===== src/rtl/glay_setup_pkg.sv =====
// rtl/glay_setup_pkg.sv - shared types for the kernel setup unpack stage
package GLAY_SETUP_PKG;

    typedef enum logic [1:0] {
        UNPACK_IDLE    = 2'd0,
        UNPACK_COLLECT = 2'd1,
        UNPACK_HOLD    = 2'd2,
        UNPACK_DONE    = 2'd3
    } kernel_setup_unpack_state;

    localparam int SETUP_LINE_WIDTH = 512;

    // One setup cacheline payload at the default line width.
    typedef logic [SETUP_LINE_WIDTH-1:0] SetupUnpackLine;

endpackage


===== src/rtl/glay_kernel_setup_unpack.sv =====
// rtl/glay_kernel_setup_unpack.sv - collects indexed setup cachelines into one struct
// Optional collection watchdog: GLAY_SETUP_UNPACK_TIMEOUT_EN
module glay_kernel_setup_unpack
    import GLAY_SETUP_PKG::*;
#(
    parameter int NUM_SETUP_CACHELINE = 2,
    parameter int CACHELINE_WIDTH     = 512,
    parameter int INDEX_WIDTH         = 4,
    parameter int TIMEOUT_CYCLES      = 4096
) (
    input  logic                                           ap_clk,
    input  logic                                           areset,
    input  logic                                           setup_start,
    input  logic                                           resp_in_valid,
    input  logic [INDEX_WIDTH-1:0]                         resp_in_index,
    input  logic [CACHELINE_WIDTH-1:0]                     resp_in_data,
    output logic                                           resp_in_ready,
    output logic                                           csr_struct_valid,
    input  logic                                           csr_struct_ready,
    output logic [NUM_SETUP_CACHELINE*CACHELINE_WIDTH-1:0] csr_struct_data,
    output logic                                           setup_done,
    output logic                                           setup_error
);

    localparam int DATA_W = NUM_SETUP_CACHELINE * CACHELINE_WIDTH;
    localparam logic [INDEX_WIDTH:0] NUM_LINES = (INDEX_WIDTH+1)'(NUM_SETUP_CACHELINE);

    kernel_setup_unpack_state state_q, state_d;
    logic [NUM_SETUP_CACHELINE-1:0] bitmap_q, bitmap_d;
    logic                           error_q, error_d;
    logic                           rst_hold_q, rst_hold_d;
    logic [DATA_W-1:0]              data_q, data_d;
    logic                           xfer;
    logic                           idx_ok;
    logic                           dup;

`ifdef GLAY_SETUP_UNPACK_TIMEOUT_EN
    localparam int CNT_W = $clog2(TIMEOUT_CYCLES + 1);
    logic [CNT_W-1:0] cnt_q, cnt_d;
`endif

    // rst_hold_q keeps the block quiet for the first edge after reset release.
    assign resp_in_ready    = !rst_hold_q &&
                              ((state_q == UNPACK_IDLE) || (state_q == UNPACK_COLLECT));
    assign csr_struct_valid = (state_q == UNPACK_HOLD);
    assign setup_done       = (state_q == UNPACK_DONE);
    assign setup_error      = error_q;
    assign csr_struct_data  = data_q;
    assign xfer             = resp_in_valid && resp_in_ready;
    assign idx_ok           = ({1'b0, resp_in_index} < NUM_LINES);

    always_comb begin
        dup = 1'b0;
        for (int i = 0; i < NUM_SETUP_CACHELINE; i++) begin
            if (resp_in_index == INDEX_WIDTH'(i) && bitmap_q[i]) begin
                dup = 1'b1;
            end
        end
    end

    always_comb begin
        state_d    = state_q;
        bitmap_d   = bitmap_q;
        error_d    = error_q;
        data_d     = data_q;
        rst_hold_d = 1'b0;
`ifdef GLAY_SETUP_UNPACK_TIMEOUT_EN
        cnt_d      = cnt_q;
`endif

        if (setup_start && state_q != UNPACK_IDLE) begin
            error_d = 1'b1;
        end

        case (state_q)
            UNPACK_IDLE: begin
                if (xfer) begin
                    error_d = 1'b1;
                end
                if (setup_start && !rst_hold_q) begin
                    state_d  = UNPACK_COLLECT;
                    bitmap_d = '0;
`ifdef GLAY_SETUP_UNPACK_TIMEOUT_EN
                    cnt_d    = '0;
`endif
                end
            end
            UNPACK_COLLECT: begin
                if (&bitmap_q) begin
                    state_d = UNPACK_HOLD;
                end
`ifdef GLAY_SETUP_UNPACK_TIMEOUT_EN
                else if (cnt_q == CNT_W'(TIMEOUT_CYCLES - 1)) begin
                    state_d = UNPACK_IDLE;
                    error_d = 1'b1;
                end else begin
                    cnt_d = cnt_q + 1'b1;
                end
`endif
                if (xfer) begin
                    if (!idx_ok || dup) begin
                        error_d = 1'b1;
                    end
                    // Duplicates still overwrite: the newest copy of a line wins.
                    for (int i = 0; i < NUM_SETUP_CACHELINE; i++) begin
                        if (idx_ok && resp_in_index == INDEX_WIDTH'(i)) begin
                            bitmap_d[i] = 1'b1;
                            data_d[i*CACHELINE_WIDTH +: CACHELINE_WIDTH] = resp_in_data;
                        end
                    end
                end
            end
            UNPACK_HOLD: begin
                if (csr_struct_ready) begin
                    state_d = UNPACK_DONE;
                end
            end
            UNPACK_DONE: begin
                state_d = UNPACK_IDLE;
            end
            default: begin
                state_d = UNPACK_IDLE;
            end
        endcase
    end

    always_ff @(posedge ap_clk or posedge areset) begin
        if (areset) begin
            state_q    <= UNPACK_IDLE;
            bitmap_q   <= '0;
            error_q    <= 1'b0;
            rst_hold_q <= 1'b1;
        end else begin
            state_q    <= state_d;
            bitmap_q   <= bitmap_d;
            error_q    <= error_d;
            rst_hold_q <= rst_hold_d;
        end
    end

`ifdef GLAY_SETUP_UNPACK_TIMEOUT_EN
    always_ff @(posedge ap_clk or posedge areset) begin
        if (areset) begin
            cnt_q <= '0;
        end else begin
            cnt_q <= cnt_d;
        end
    end
`endif

    // Payload storage carries no reset; it is only meaningful in HOLD.
    always_ff @(posedge ap_clk) begin
        data_q <= data_d;
    end

endmodule


===== config.mk =====
export PLATFORM = asap7
export DESIGN_NAME = glay_kernel_setup_unpack
export DESIGN_NICKNAME = d
export VERILOG_FILES = /design/src/rtl/glay_setup_pkg.sv /design/src/rtl/glay_kernel_setup_unpack.sv
export SDC_FILE = /design/constraint.sdc
export NUM_CORES = 1
export LEC_CHECK = 0
export ABC_AREA = 0
export BUFFER_PORTS_ARGS = -buffer_cell BUFx3_ASAP7_75t_R
export CAP_MARGIN = 15
export CORE_AREA = 1 1 52.2 52.4
export CORNER = WC
export CTS_CLUSTER_SIZE = 40
export DETAILED_ROUTE_END_ITERATION = 8
export DIE_AREA = 0 0 53.2 53.4
export GPL_TIMING_DRIVEN = 1
export HOLD_SLACK_MARGIN = 5.0
export PLACE_DENSITY = 0.43
export SLEW_MARGIN = 40
export SYNTH_ARGS = -nofsm -noshare
export SYNTH_HDL_FRONTEND = slang
export SYNTH_SLANG_ARGS = --single-unit

===== constraint.sdc =====
# times in ps, capacitances in fF
create_clock -name ap_clk -period 420 [get_ports ap_clk]
set_input_delay 42 -clock ap_clk [delete_from_list [all_inputs] [get_ports ap_clk]]
set_output_delay 42 -clock ap_clk [all_outputs]
set_load 2 [all_outputs]

; Yosys cells after proc, flatten, opt, wreduce, memory -nomap -nowiden
; Index checks and enable logic that the tools add are counted.
[totals]
ramBits = 0
out_inout_bits = 1028
rom_bits = 0
regBits = 1030
latchBits = 0
mem_count = 0
[op_classes]
bitwise_logic = 0
eq_ne = 10
reduce_logical = 22
muxes = 16
n_lt_le_gt_ge = 1
multipliers = 0
n_shift = 0
n_div = 0
addsub = 0
[op_table]
columns = cell, count
row1 = 2-bit two-way mux, 5
row2 = "2-bit by 1-bit inequality test with 1-bit output, second input constant", 5
row3 = 3-bit AND reduction, 3
row4 = 1-bit logical AND, 8
row5 = 1-bit two-way mux, 8
row6 = 2-bit one-hot mux with 4 select lines, 1
row7 = 4-bit AND reduction, 2
row8 = "2-bit equality test, second input constant", 2
row9 = "4-bit by 1-bit equality test with 1-bit output, second input constant", 1
row10 = 4-bit zero test, 1
row11 = "4-bit by 2-bit < comparator with 1-bit output, second input constant", 1
row12 = 2-bit one-hot mux with 2 select lines, 1
row13 = 2-bit nonzero test, 2
row14 = "2-bit by 1-bit equality test with 1-bit output, second input constant", 1
row15 = 1-bit zero test, 2
row16 = 2-bit zero test, 1
row17 = 1-bit logical OR, 2
row18 = "2-bit inequality test, second input constant", 1
row19 = 1-bit one-hot mux with 2 select lines, 1
row20 = 2-bit AND reduction, 1

; Longest topological paths before layout
; Gate-level depths: netlist of the first run.
[depth]
depth_word = 8
mapped_depth = 9

; Worst setup path before layout of the first run
; OpenSTA, ideal clock, no wires.
[synth_timing]
path_type = register -> register
startpoint = register state_q[1]
endpoint = register data_q[217] (netlist: csr_struct_data[217])
setup_slack_ps = 2.1
path_buffers = 5
setup_time_ps = 28.3
t_required_ps = 391.7
path_stages_with_launch = 10
arrival_time_ps = 389.5
cell_sequence = DFFASRHQNx1 BUFx3 NAND3x1 OR4x1 BUFx3 BUFx6f BUFx6f BUFx6f NAND2x1 OA21x2
[synth_between]
elab_chain_len = 5
[synth_lines]
columns = item, line_no
row1 = "start, declared", glay_kernel_setup_unpack.sv:28  ; kernel_setup_unpack_state state_q, state_d;
row2 = "start signal, assigned", glay_kernel_setup_unpack.sv:134  ; state_q <= state_d;
row3 = 2-bit by 1-bit equality test with 1-bit output or 2-bit zero test (tied branches), "glay_kernel_setup_unpack.sv:44, glay_kernel_setup_unpack.sv:75"
row4 = 1-bit logical OR, glay_kernel_setup_unpack.sv:44  ; ((state_q == UNPACK_IDLE) || (state_q == UNPACK_COLLECT));
row5 = 1-bit logical AND, glay_kernel_setup_unpack.sv:43  ; assign resp_in_ready = !rst_hold_q &&
row6 = 1-bit logical AND, glay_kernel_setup_unpack.sv:49  ; assign xfer = resp_in_valid && resp_in_ready;
row7 = 3-bit AND reduction (no source line) *, -
row8 = "end signal, assigned", glay_kernel_setup_unpack.sv:153  ; data_q <= data_d;
row9 = "end, declared", glay_kernel_setup_unpack.sv:32  ; logic [DATA_W-1:0] data_q, data_d;
; Mark *: on every way between the ends. The rest lies on a longest branch, timed or not.
; A chain may end at the register's enable or synchronous reset.

; Worst setup path after layout of the first run
[layout_timing]
startpoint = register state_q[1]
endpoint = register data_q[790] (netlist: csr_struct_data[790])
; Same word-level chain as after synthesis.

==> results of run 1 <==
-- cell usage after synthesis (all sizes together) --
cell type,instances,area [um2]
DFFASRHQN,6,2.27
NOR2,1,0.0875
OA211,1,0.117
OR3,1,0.0875
AND2,515,45.1
AND3,2,0.175
AO21,515,45.1
DFFHQN,1024,299
AO22,1,0.131
OAI21,2,0.233
INV,1029,45.0
AND5,1,0.292
NOR3,1,0.160
AOI21,2,0.233
OR4,3,0.306
NAND2,512,44.8
TIELO,1,0.0437
BUF,229,19.5
TIEHI,1,0.0437
OA21,512,52.3
NAND3,2,0.321
-- worst paths after layout --
| path | from | endpoint | cells after the start |
|---|---|---|---|
| hold reg to reg | bitmap_q[1] | bitmap_q[1] | 1 |
| min in group asynchronous | areset | setup_error | 7 |
| hold / removal | resp_in_data[16] | csr_struct_data[16] | 4 |
| setup / recovery | state_q[1] | csr_struct_data[790] | 9 |
| max in group asynchronous | areset | rst_hold_q | 7 |
| setup reg to reg | state_q[1] | csr_struct_data[790] | 9 |
-- power by group --
| part | total, mW | internal [mW] | switching [mW] |
|---|---|---|---|
| combinational | 3.30 | 1.78 | 1.51 |
| clock | 2.36 | 1.46 | 0.903 |
| sequential | 3.88 | 3.54 | 0.340 |
| total | 9.54 | 6.78 | 2.75 |
-- what timing repair did --
| item | in CTS | in global routing |
|---|---|---|
| cloned | 27 | 15 |
| hold buffers | 1319 | 348 |
| setup buffers | 12 | 22 |
| pin swaps | 6 | 14 |
| setup endpoints to repair | 985 | 1027 |
| resized for setup | 230 | 151 |
| endpoints found under the hold margin | 1034 | 348 |
-- cell families (layout without fill, tap and decap cells) --
kind of cell    Yosys count  after routing
buf+inv                1258           4612
flops                  1030           1030
simple gates           1038           1038
other cells               2              7
compound gates         1033           1033
-- stage by stage --
| step | worst slack [ps] | util [%] | area (um2) | cells | hold WS, ps |
|---|---|---|---|---|---|
| detailed placement | -52.9 | 27.0 | 708 | 6434 | 67.8 |
| floorplan | 2.15 | - | 555 | 4366 | 34.0 |
| CTS | -40.1 | 32.7 | 858 | 7909 | -54.6 |
| global route | -70.3 | 34.1 | 895 | 8292 | 5.64 |
| global placement | -54.0 | 27.0 | 708 | 6434 | 66.5 |
| finish | -50.5 | 34.1 | 895 | 8292 | 9.14 |
-- flip-flops by register name (all words and copies together), names as in the netlist --
| name | flops |
|---|---|
| csr_struct_data | 1024 |
| bitmap_q | 2 |
| state_q | 2 |
| rst_hold_q | 1 |
| setup_error | 1 |
-- final cells by class --
cell class	instances	area (um2)	share of cell area, %
tie cells	7	0.306	0.0342
repair buffers	3465	299	33.4
multi-input cells	2071	196	21.9
clock buffers	102	34.5	3.85
well taps	572	16.7	1.86
inverters	1029	45.0	5.03
flip-flops and latches	1030	301	33.6
clock inverters	16	3.03	0.339
-- tightest hold or removal path, delay by kind of cell --
kind	cells	cell delay, ps
buf+inv	3	83
compound gates	1	35
-- routing by layer --
metal | global-route usage [%] | routed length, um
M2 | 21.6 | 9700
M3 | 19.9 | 11900
M7 | 0 | 0
M6 | 0.233 | 38
M4 | 6.57 | 3400
M5 | 4.25 | 1580
==> run metrics, run 1 <==
Min Clock Period, post-route=between 400 and 500 ps; H-tree levels=3; GRT Util Overall=around a tenth; Iteration-0 DRC Markers=between 600 and 700; # rows=190; final setup margin=-50.5 ps; port bufs=1548; commonest non-fill, non-tap cell in the layout=BUFx2; Clock Skew=between 15 and 20 ps; Top Ports=1549; compound-gate portion of the synthesized area=approximately 18%; leakage power total=between 10000 and 15000 nW; part of the cycle the worst path needs=112%; Least-Margin Pin Slew=134 ps; Fin Setup TNS=-29786 ps; Area growth syn-to-layout=61.4%; drt pass-1 iters=4; max_slew headroom=58.3%; Post-Syn Area=~550 um2; die width=53.2 um; Simple-Gate Fraction of Synth Area=16.5%; startpoint types=register; outcome=finished, violations left; register area share after synthesis=a little over half; CTS clk-pin slew, worst paths=22 ps; crit path buf inv count=5; Adder-Cell Fraction of Synth Area=0%; ANT cells=0; root buf cell=BUFx16f; VDD IR max=0.00363 V; gpl congestion=around 0.62; DRC=0; RSZ-0062 raised after global routing=true; TritonCTS Buffers=between 60 and 70; Synth cell types=24; Crit-path slowest cell=DFFASRHQNx1; CP max stage delay=around 95 ps; layout cell share with drive strength beyond 1=60.6%; critical path, cell by cell=BUFx3, BUFx6f, AND2x4, AND5x2, BUFx12f, BUFx12f, BUFx12f, AND2x2, AO21x1; DR WL/cell=3.21 um; total power=9.54 mW; initial core utilization=21.1%; failing checks=setup timing; worst-path fanout max=12; largest net degree at the start of global routing=42; dominant cell type by count on the critical path=BUFx12f; Max-Cap Viols=0; CTS sink count=1030; Antenna Violating Nets Remaining=0; Post-Route WL=26600 um; Via Count=51.6k; Die ar.=~2800 um2; CP Class=register to register; global-route wire length before repair=34500 um; synthesized area per cell=0.127 um2; total gr overflow=0; Pins Over Slew Limit=0; Fmax achieved=about 2100 MHz; Seq cells post-synth=1030; Cells after Synth=4361; most frequent cells in the layout=1713 x BUFx2, 1576 x BUFx3, 1028 x INVx1; Critical Path RT=525 ps; Synth warnings=1; Final Hold Viols=0; vias in the first global route=45.1k; Cell Pwr Density=10700 nW/um2; clk buf depth=3; R2R Setup Slk=-50 ps; Nets=8191; XOR/XNOR share of the synthesized area=0%; clock latency on the worst-skew pair=136 ps; Arr. time, crit path=between 500 and 600 ps; core area=2620 um2; Vias/cell=6.23; Final setup viols=1023; die height=53.4 um; Crit. End Element=register; hpwl dp=21500 um; Filler Cells Inserted=12.9k; CTS tree=done; largest family of logic cells by synthesized area=compound AO/OA/AOI/OAI gates; Crit path max-delay family=buffers and inverters; Worst Hold Class=input pin to register
No activity file was read; power rests on OpenSTA's default activity.
==> inputs of run 2 (changes only) <==
clock period = 380 ps   (was 420 ps; I/O delays follow)
==> run 2 against run 1 <==
  * The flow still finishes with violations (setup timing)
  * Sequential cell count stayed put
  * Clock power rose by 11%
  * Final area is 2.1% lower
  * Critical path depth fell by 2
  * Setup slack got worse by 34 ps
  * First-iteration DRC count rose by 24%
  * Worst hold slack better by 8.2 ps
  * Routed wire length decreased by 4.6%
  * Count of clock-buffer cells in the layout up 4
  * Register-to-register slack got worse by 34 ps
  * Core utilization is 0.73 points lower
  * Die area did not move
  * Largest power group unchanged
==> run metrics, run 2 (synthesis gave the netlist of run 1 again) <==
outcome=finished, violations left; failing checks=setup timing; Min Clock Period, post-route=about 460 ps; startpoint types=register; Post-Route WL=about 25000 um; Antenna Violating Nets Remaining=0; GRT Util Overall=about a tenth; Iteration-0 DRC Markers=830; global-route wire length before repair=33500 um; TritonCTS Buffers=67; largest net degree at the start of global routing=50; routed wl M4=3290 um; RSZ-0062 raised after global routing=true; VDD IR max=0.00449 V; Least-Margin Pin Slew=around 140 ps; worst hold stages=5; hpwl dp=20700 um; vias in the first global route=44.8k; Via Count=51.1k; layout cell share with drive strength beyond 1=60.0%; DR WL/cell=3.06 um; most frequent cells in the layout=1776 x BUFx2, 1579 x BUFx3, 1028 x INVx1; WHS=17.3 ps; initial core utilization=about a fifth; clk buf depth=3; core area=2620 um2; part of the cycle the worst path needs=122%; CTS sink count=1030; routed wl M3=10900 um; non-filler cells, final=8283; CTS clk-pin slew, worst paths=20 ps; Area growth syn-to-layout=57.9%; clock latency on the worst-skew pair=between 100 and 150 ps; Clock Skew=14.0 ps; Placed Cells=6423; total gr overflow=0; Max-Cap Viols=0; max_slew headroom=about 57%; worst flop-to-flop path startpoint=state_q[0]; Fmax achieved=2150 MHz; worst-path fanout max=21; Top Ports=1549; CP Class=register to register; origin of the worst setup path=state_q[0]; leakage power total=13000 nW; Critical Path RT=between 500 and 600 ps; FF-to-FF path depth=7; H-tree levels=3; Pins Over Slew Limit=0; DRC=0; CTS tree=done; Final Hold Viols=0; # rows=190; port bufs=1548; ANT cells=0; final setup margin=-84.7 ps; Vias/cell=slightly above 6; die width=53.2 um; Worst Hold Class=input pin to register; Cell Pwr Density=between 10000 and 15000 nW/um2; M2 WL=~9500 um; commonest non-fill, non-tap cell in the layout=BUFx2; Filler Cells Inserted=12.8k; max reg flops=1024; Nets=8178; Die ar.=around 2800 um2; die height=between 50 and 60 um; Arr. time, crit path=589 ps; Hold Path Origin=resp_in_data[108]; root buf cell=BUFx16f; gpl congestion=0.620; Final setup viols=1028; drt pass-1 iters=5; Crit. End Element=register
## run 2: cell count changes in the layout (fill, tap and decap cells not counted), moves of 4 or more
cell,previous run,this run
BUFx12f,89,18
BUFx2,1713,1776
AND2x2,464,513
AND2x4,51,2
NAND2x1,448,494
NAND2x2,64,18
BUFx4,14,4
BUFx10,5,13
BUFx5,5,9
## run 2: power by group
part / switching [mW] / internal (mW)
Sequential: 0.366 / 3.91
Clock: 1.02 / 1.60
Combinational: 1.65 / 1.95
Total: 3.04 / 7.46
## run 2: routing by layer
layer,vias up,share of wire (%),GRT usage (%)
M7,-,0,0
M6,0,0,0
M5,10,6.5,4.20
M4,1045,13,6.11
M3,3459,43,18.6
M2,27104,38,21.6
M1,19510,-,-
## run 2: worst max-delay path, cell delays in order, from the launching register on
cell         delay, ps
DFFASRHQNx1         99
BUFx3               39
OR4x2               73
BUFx6f              41
BUFx12f             49
BUFx12f             42
BUFx2               38
OA21x2              37
## run 2: final cells by class
type | count | area (um2) | share of cell area (%)
Tap cell | 572 | 16.7 | 1.90
Tie cell | 7 | 0.306 | 0.0349
Clock inverter | 17 | 4.17 | 0.476
Multi-Input combinational cell | 2071 | 190 | 21.7
Inverter | 1029 | 45.0 | 5.14
Clock buffer | 106 | 34.4 | 3.93
Sequential cell | 1030 | 301 | 34.3
Timing Repair Buffer | 3451 | 284 | 32.4
## run 2: repair_timing
item / CTS / global route
pin swaps: 1 / 0
gates resized for setup: 52 / 22
setup buffers: 3 / 8
endpoints found under the setup margin: 1028 / 1028
gates cloned: 2 / 4
hold buffers: 1311 / 409
hold endpoints to repair: 1034 / 479
## run 2: path summary, 6_finish.rpt
check,end,slack [ps]
hold reg to reg,csr_struct_data[659],98
max in group asynchronous,rst_hold_q,282
setup / recovery,csr_struct_data[243],-85
min in group asynchronous,state_q[1],49
hold / removal,csr_struct_data[108],17
setup reg to reg,csr_struct_data[243],-85
## run 2: per-stage QoR
step	worst slack (ps)	util (%)	setup TNS, ps	total power, mW	area (um2)
floorplan	-33.0	-	-22581	6.10	558
global placement	-94.7	27.0	-63675	7.73	707
detailed placement	-97.0	27.0	-64244	7.73	707
CTS	-80.3	32.2	-59355	10.5	844
global route	-100	33.4	-80663	10.8	876
finish	-84.7	33.4	-63208	10.5	876
==> inputs of run 3 (changes only) <==
CORE_AREA = 1 1 52.4 52.6   (was 1 1 52.2 52.4)
DIE_AREA = 0 0 53.4 53.6   (was 0 0 53.2 53.4)
RECOVER_POWER = 100   (was not set)
==> run 3 against run 2 <==
  * The flow still finishes with violations (setup timing)
  * Final cell count decreased by 0.48%
  * Largest power group unchanged
  * Routed wire length decreased by 2.3%
  * Sequential share of layout area up 0.75 points
==> run metrics, run 3 (synthesis gave the netlist of run 1 again) <==
Top Ports=1549; Filler Cells Inserted=~13k; most frequent cells in the layout=2765 x BUFx2, 1028 x INVx1, 1024 x DFFHQNx1; Min Clock Period, post-route=463 ps; Final Hold Viols=0; RSZ-0062 raised after global routing=true; final setup margin=-83.2 ps; total power=~10 mW; Crit. End Element=register; Pins Over Slew Limit=0; footprint of the multi-input gates=191 um2; layout cell share with drive strength beyond 1=roughly 60%; Reg area=roughly 300 um2; leakage power total=12200 nW; gpl congestion=0.614; fin util=32.5%; Placed Cells=~6.4k; CTS sink count=1030; root buf cell=BUFx16f; Antenna Violating Nets Remaining=0; critical path, cell by cell=NAND3x1, OR4x2, BUFx10, BUFx6f, BUFx6f, NAND2x1, OA21x2; Arr. time, crit path=571 ps; vias in the first global route=about 45k; dominant cell type by count on the critical path=BUFx6f; startpoint types=register; Cell Pwr Density=~12000 nW/um2; worst-path fanout max=18; failing checks=setup timing; Iteration-0 DRC Markers=682; H-tree levels=3; ANT cells=0; die width=approximately 53 um; Die ar.=~2900 um2; largest net degree at the start of global routing=48; Fmax achieved=about 2200 MHz; die height=53.6 um; clock latency on the worst-skew pair=around 140 ps; CTS clk-pin slew, worst paths=~24 ps; CP Class=register to register; port bufs=approximately 1.5k; hpwl dp=20300 um; max reg flops=around 1.0k; Worst Hold Class=input pin to register; initial core utilization=21.1%; clk buf depth=3; non-filler cells, final=8243; DRC=0; Crit-path slowest cell=DFFASRHQNx1; outcome=finished, violations left; CTS tree=done; drt pass-1 iters=4; # rows=190; Post-Route WL=24800 um; core area=2630 um2; Final setup viols=1028; Via Count=between 50k and 60k; part of the cycle the worst path needs=122%; Vias/cell=6.13; Critical Path RT=488 ps; DP Area=708 um2; DR WL/cell=about 3.0 um; Nets=8144; post-route cell area=about 860 um2; TritonCTS Buffers=67; Area growth syn-to-layout=54.6%; Max-Cap Viols=0; commonest non-fill, non-tap cell in the layout=BUFx2; Least-Margin Pin Slew=177 ps; CP max stage delay=approximately 100 ps; GRT Util Overall=9.93%; total gr overflow=0; VDD IR max=about 0.0037 V; max_slew headroom=44.8%; Clock Skew=about 20 ps; global-route wire length before repair=33000 um
run 3: per-stage QoR:
stage | setup WS [ps] | setup TNS, ps | hold WS, ps
2_1_floorplan | -33.0 | -22581 | 30.0
3_3_place_gp | -83.9 | -53944 | 64.4
3_5_place_dp | -80.5 | -54761 | 65.8
4_1_cts | -74.1 | -54298 | -64.9
5_1_grt | -94.5 | -75220 | 4.91
6_report | -83.2 | -62560 | 18.6
run 3: final timing paths:
check                                startpoint                    to  slack (ps)  cells after the start
max in group asynchronous                areset            rst_hold_q         288                      7
min in group asynchronous                areset            state_q[1]          43                      7
hold / removal                resp_in_data[473]  csr_struct_data[473]          19                      5
setup reg to reg                     state_q[1]  csr_struct_data[169]         -83                      7
setup / recovery                     state_q[1]  csr_struct_data[169]         -83                      7
hold reg to reg            csr_struct_data[825]  csr_struct_data[825]          97                      2
run 3: layout make-up:
cell class / instances / share of cell area [%]
multi-input cells: 2071 / 22.2
tie cells: 7 / 0.0357
clock buffers: 104 / 3.96
clock inverters: 13 / 0.326
inverters: 1029 / 5.25
flip-flops and latches: 1030 / 35.1
well taps: 572 / 1.95
repair buffers: 3417 / 31.2
run 3: repair_timing:
item                       in CTS  in global routing
setup buffers                   2                  0
cloned                          1                  3
setup endpoints to repair    1029               1029
resized for setup              53                 17
hold buffers                 1310                383
hold endpoints to repair     1034                456
run 3: routing by layer:
| metal | wire [um] | part of all wire (%) | track usage (%) | vias to the layer above |
|---|---|---|---|---|
| M5 | 1490 | 6.0 | 4.17 | 10 |
| M3 | 11100 | 45 | 18.9 | 3245 |
| M6 | 16 | 0.065 | 0.0946 | 4 |
| M7 | 2 | 0.0081 | 0 | - |
| M2 | 9100 | 37 | 19.9 | 26797 |
| M4 | 3050 | 12 | 6.00 | 1066 |
| M1 | - | - | - | 19436 |
run 3: power by group:
group	leakage [nW]	switching, mW	total, mW	internal [mW]
Clock	777	0.988	2.56	1.57
Combinational	8300	1.62	3.31	1.69
Sequential	3140	0.365	4.28	3.91
Total	12200	2.97	10.2	7.17
run 3: worst max-delay path, delay by kind of cell (launching register included):
family                 cells  cell delay (ps)
AO/OA/AOI/OAI              1               34
buffers and inverters      3              137
flip-flops                 1              105
AND/OR/NAND/NOR            3              125
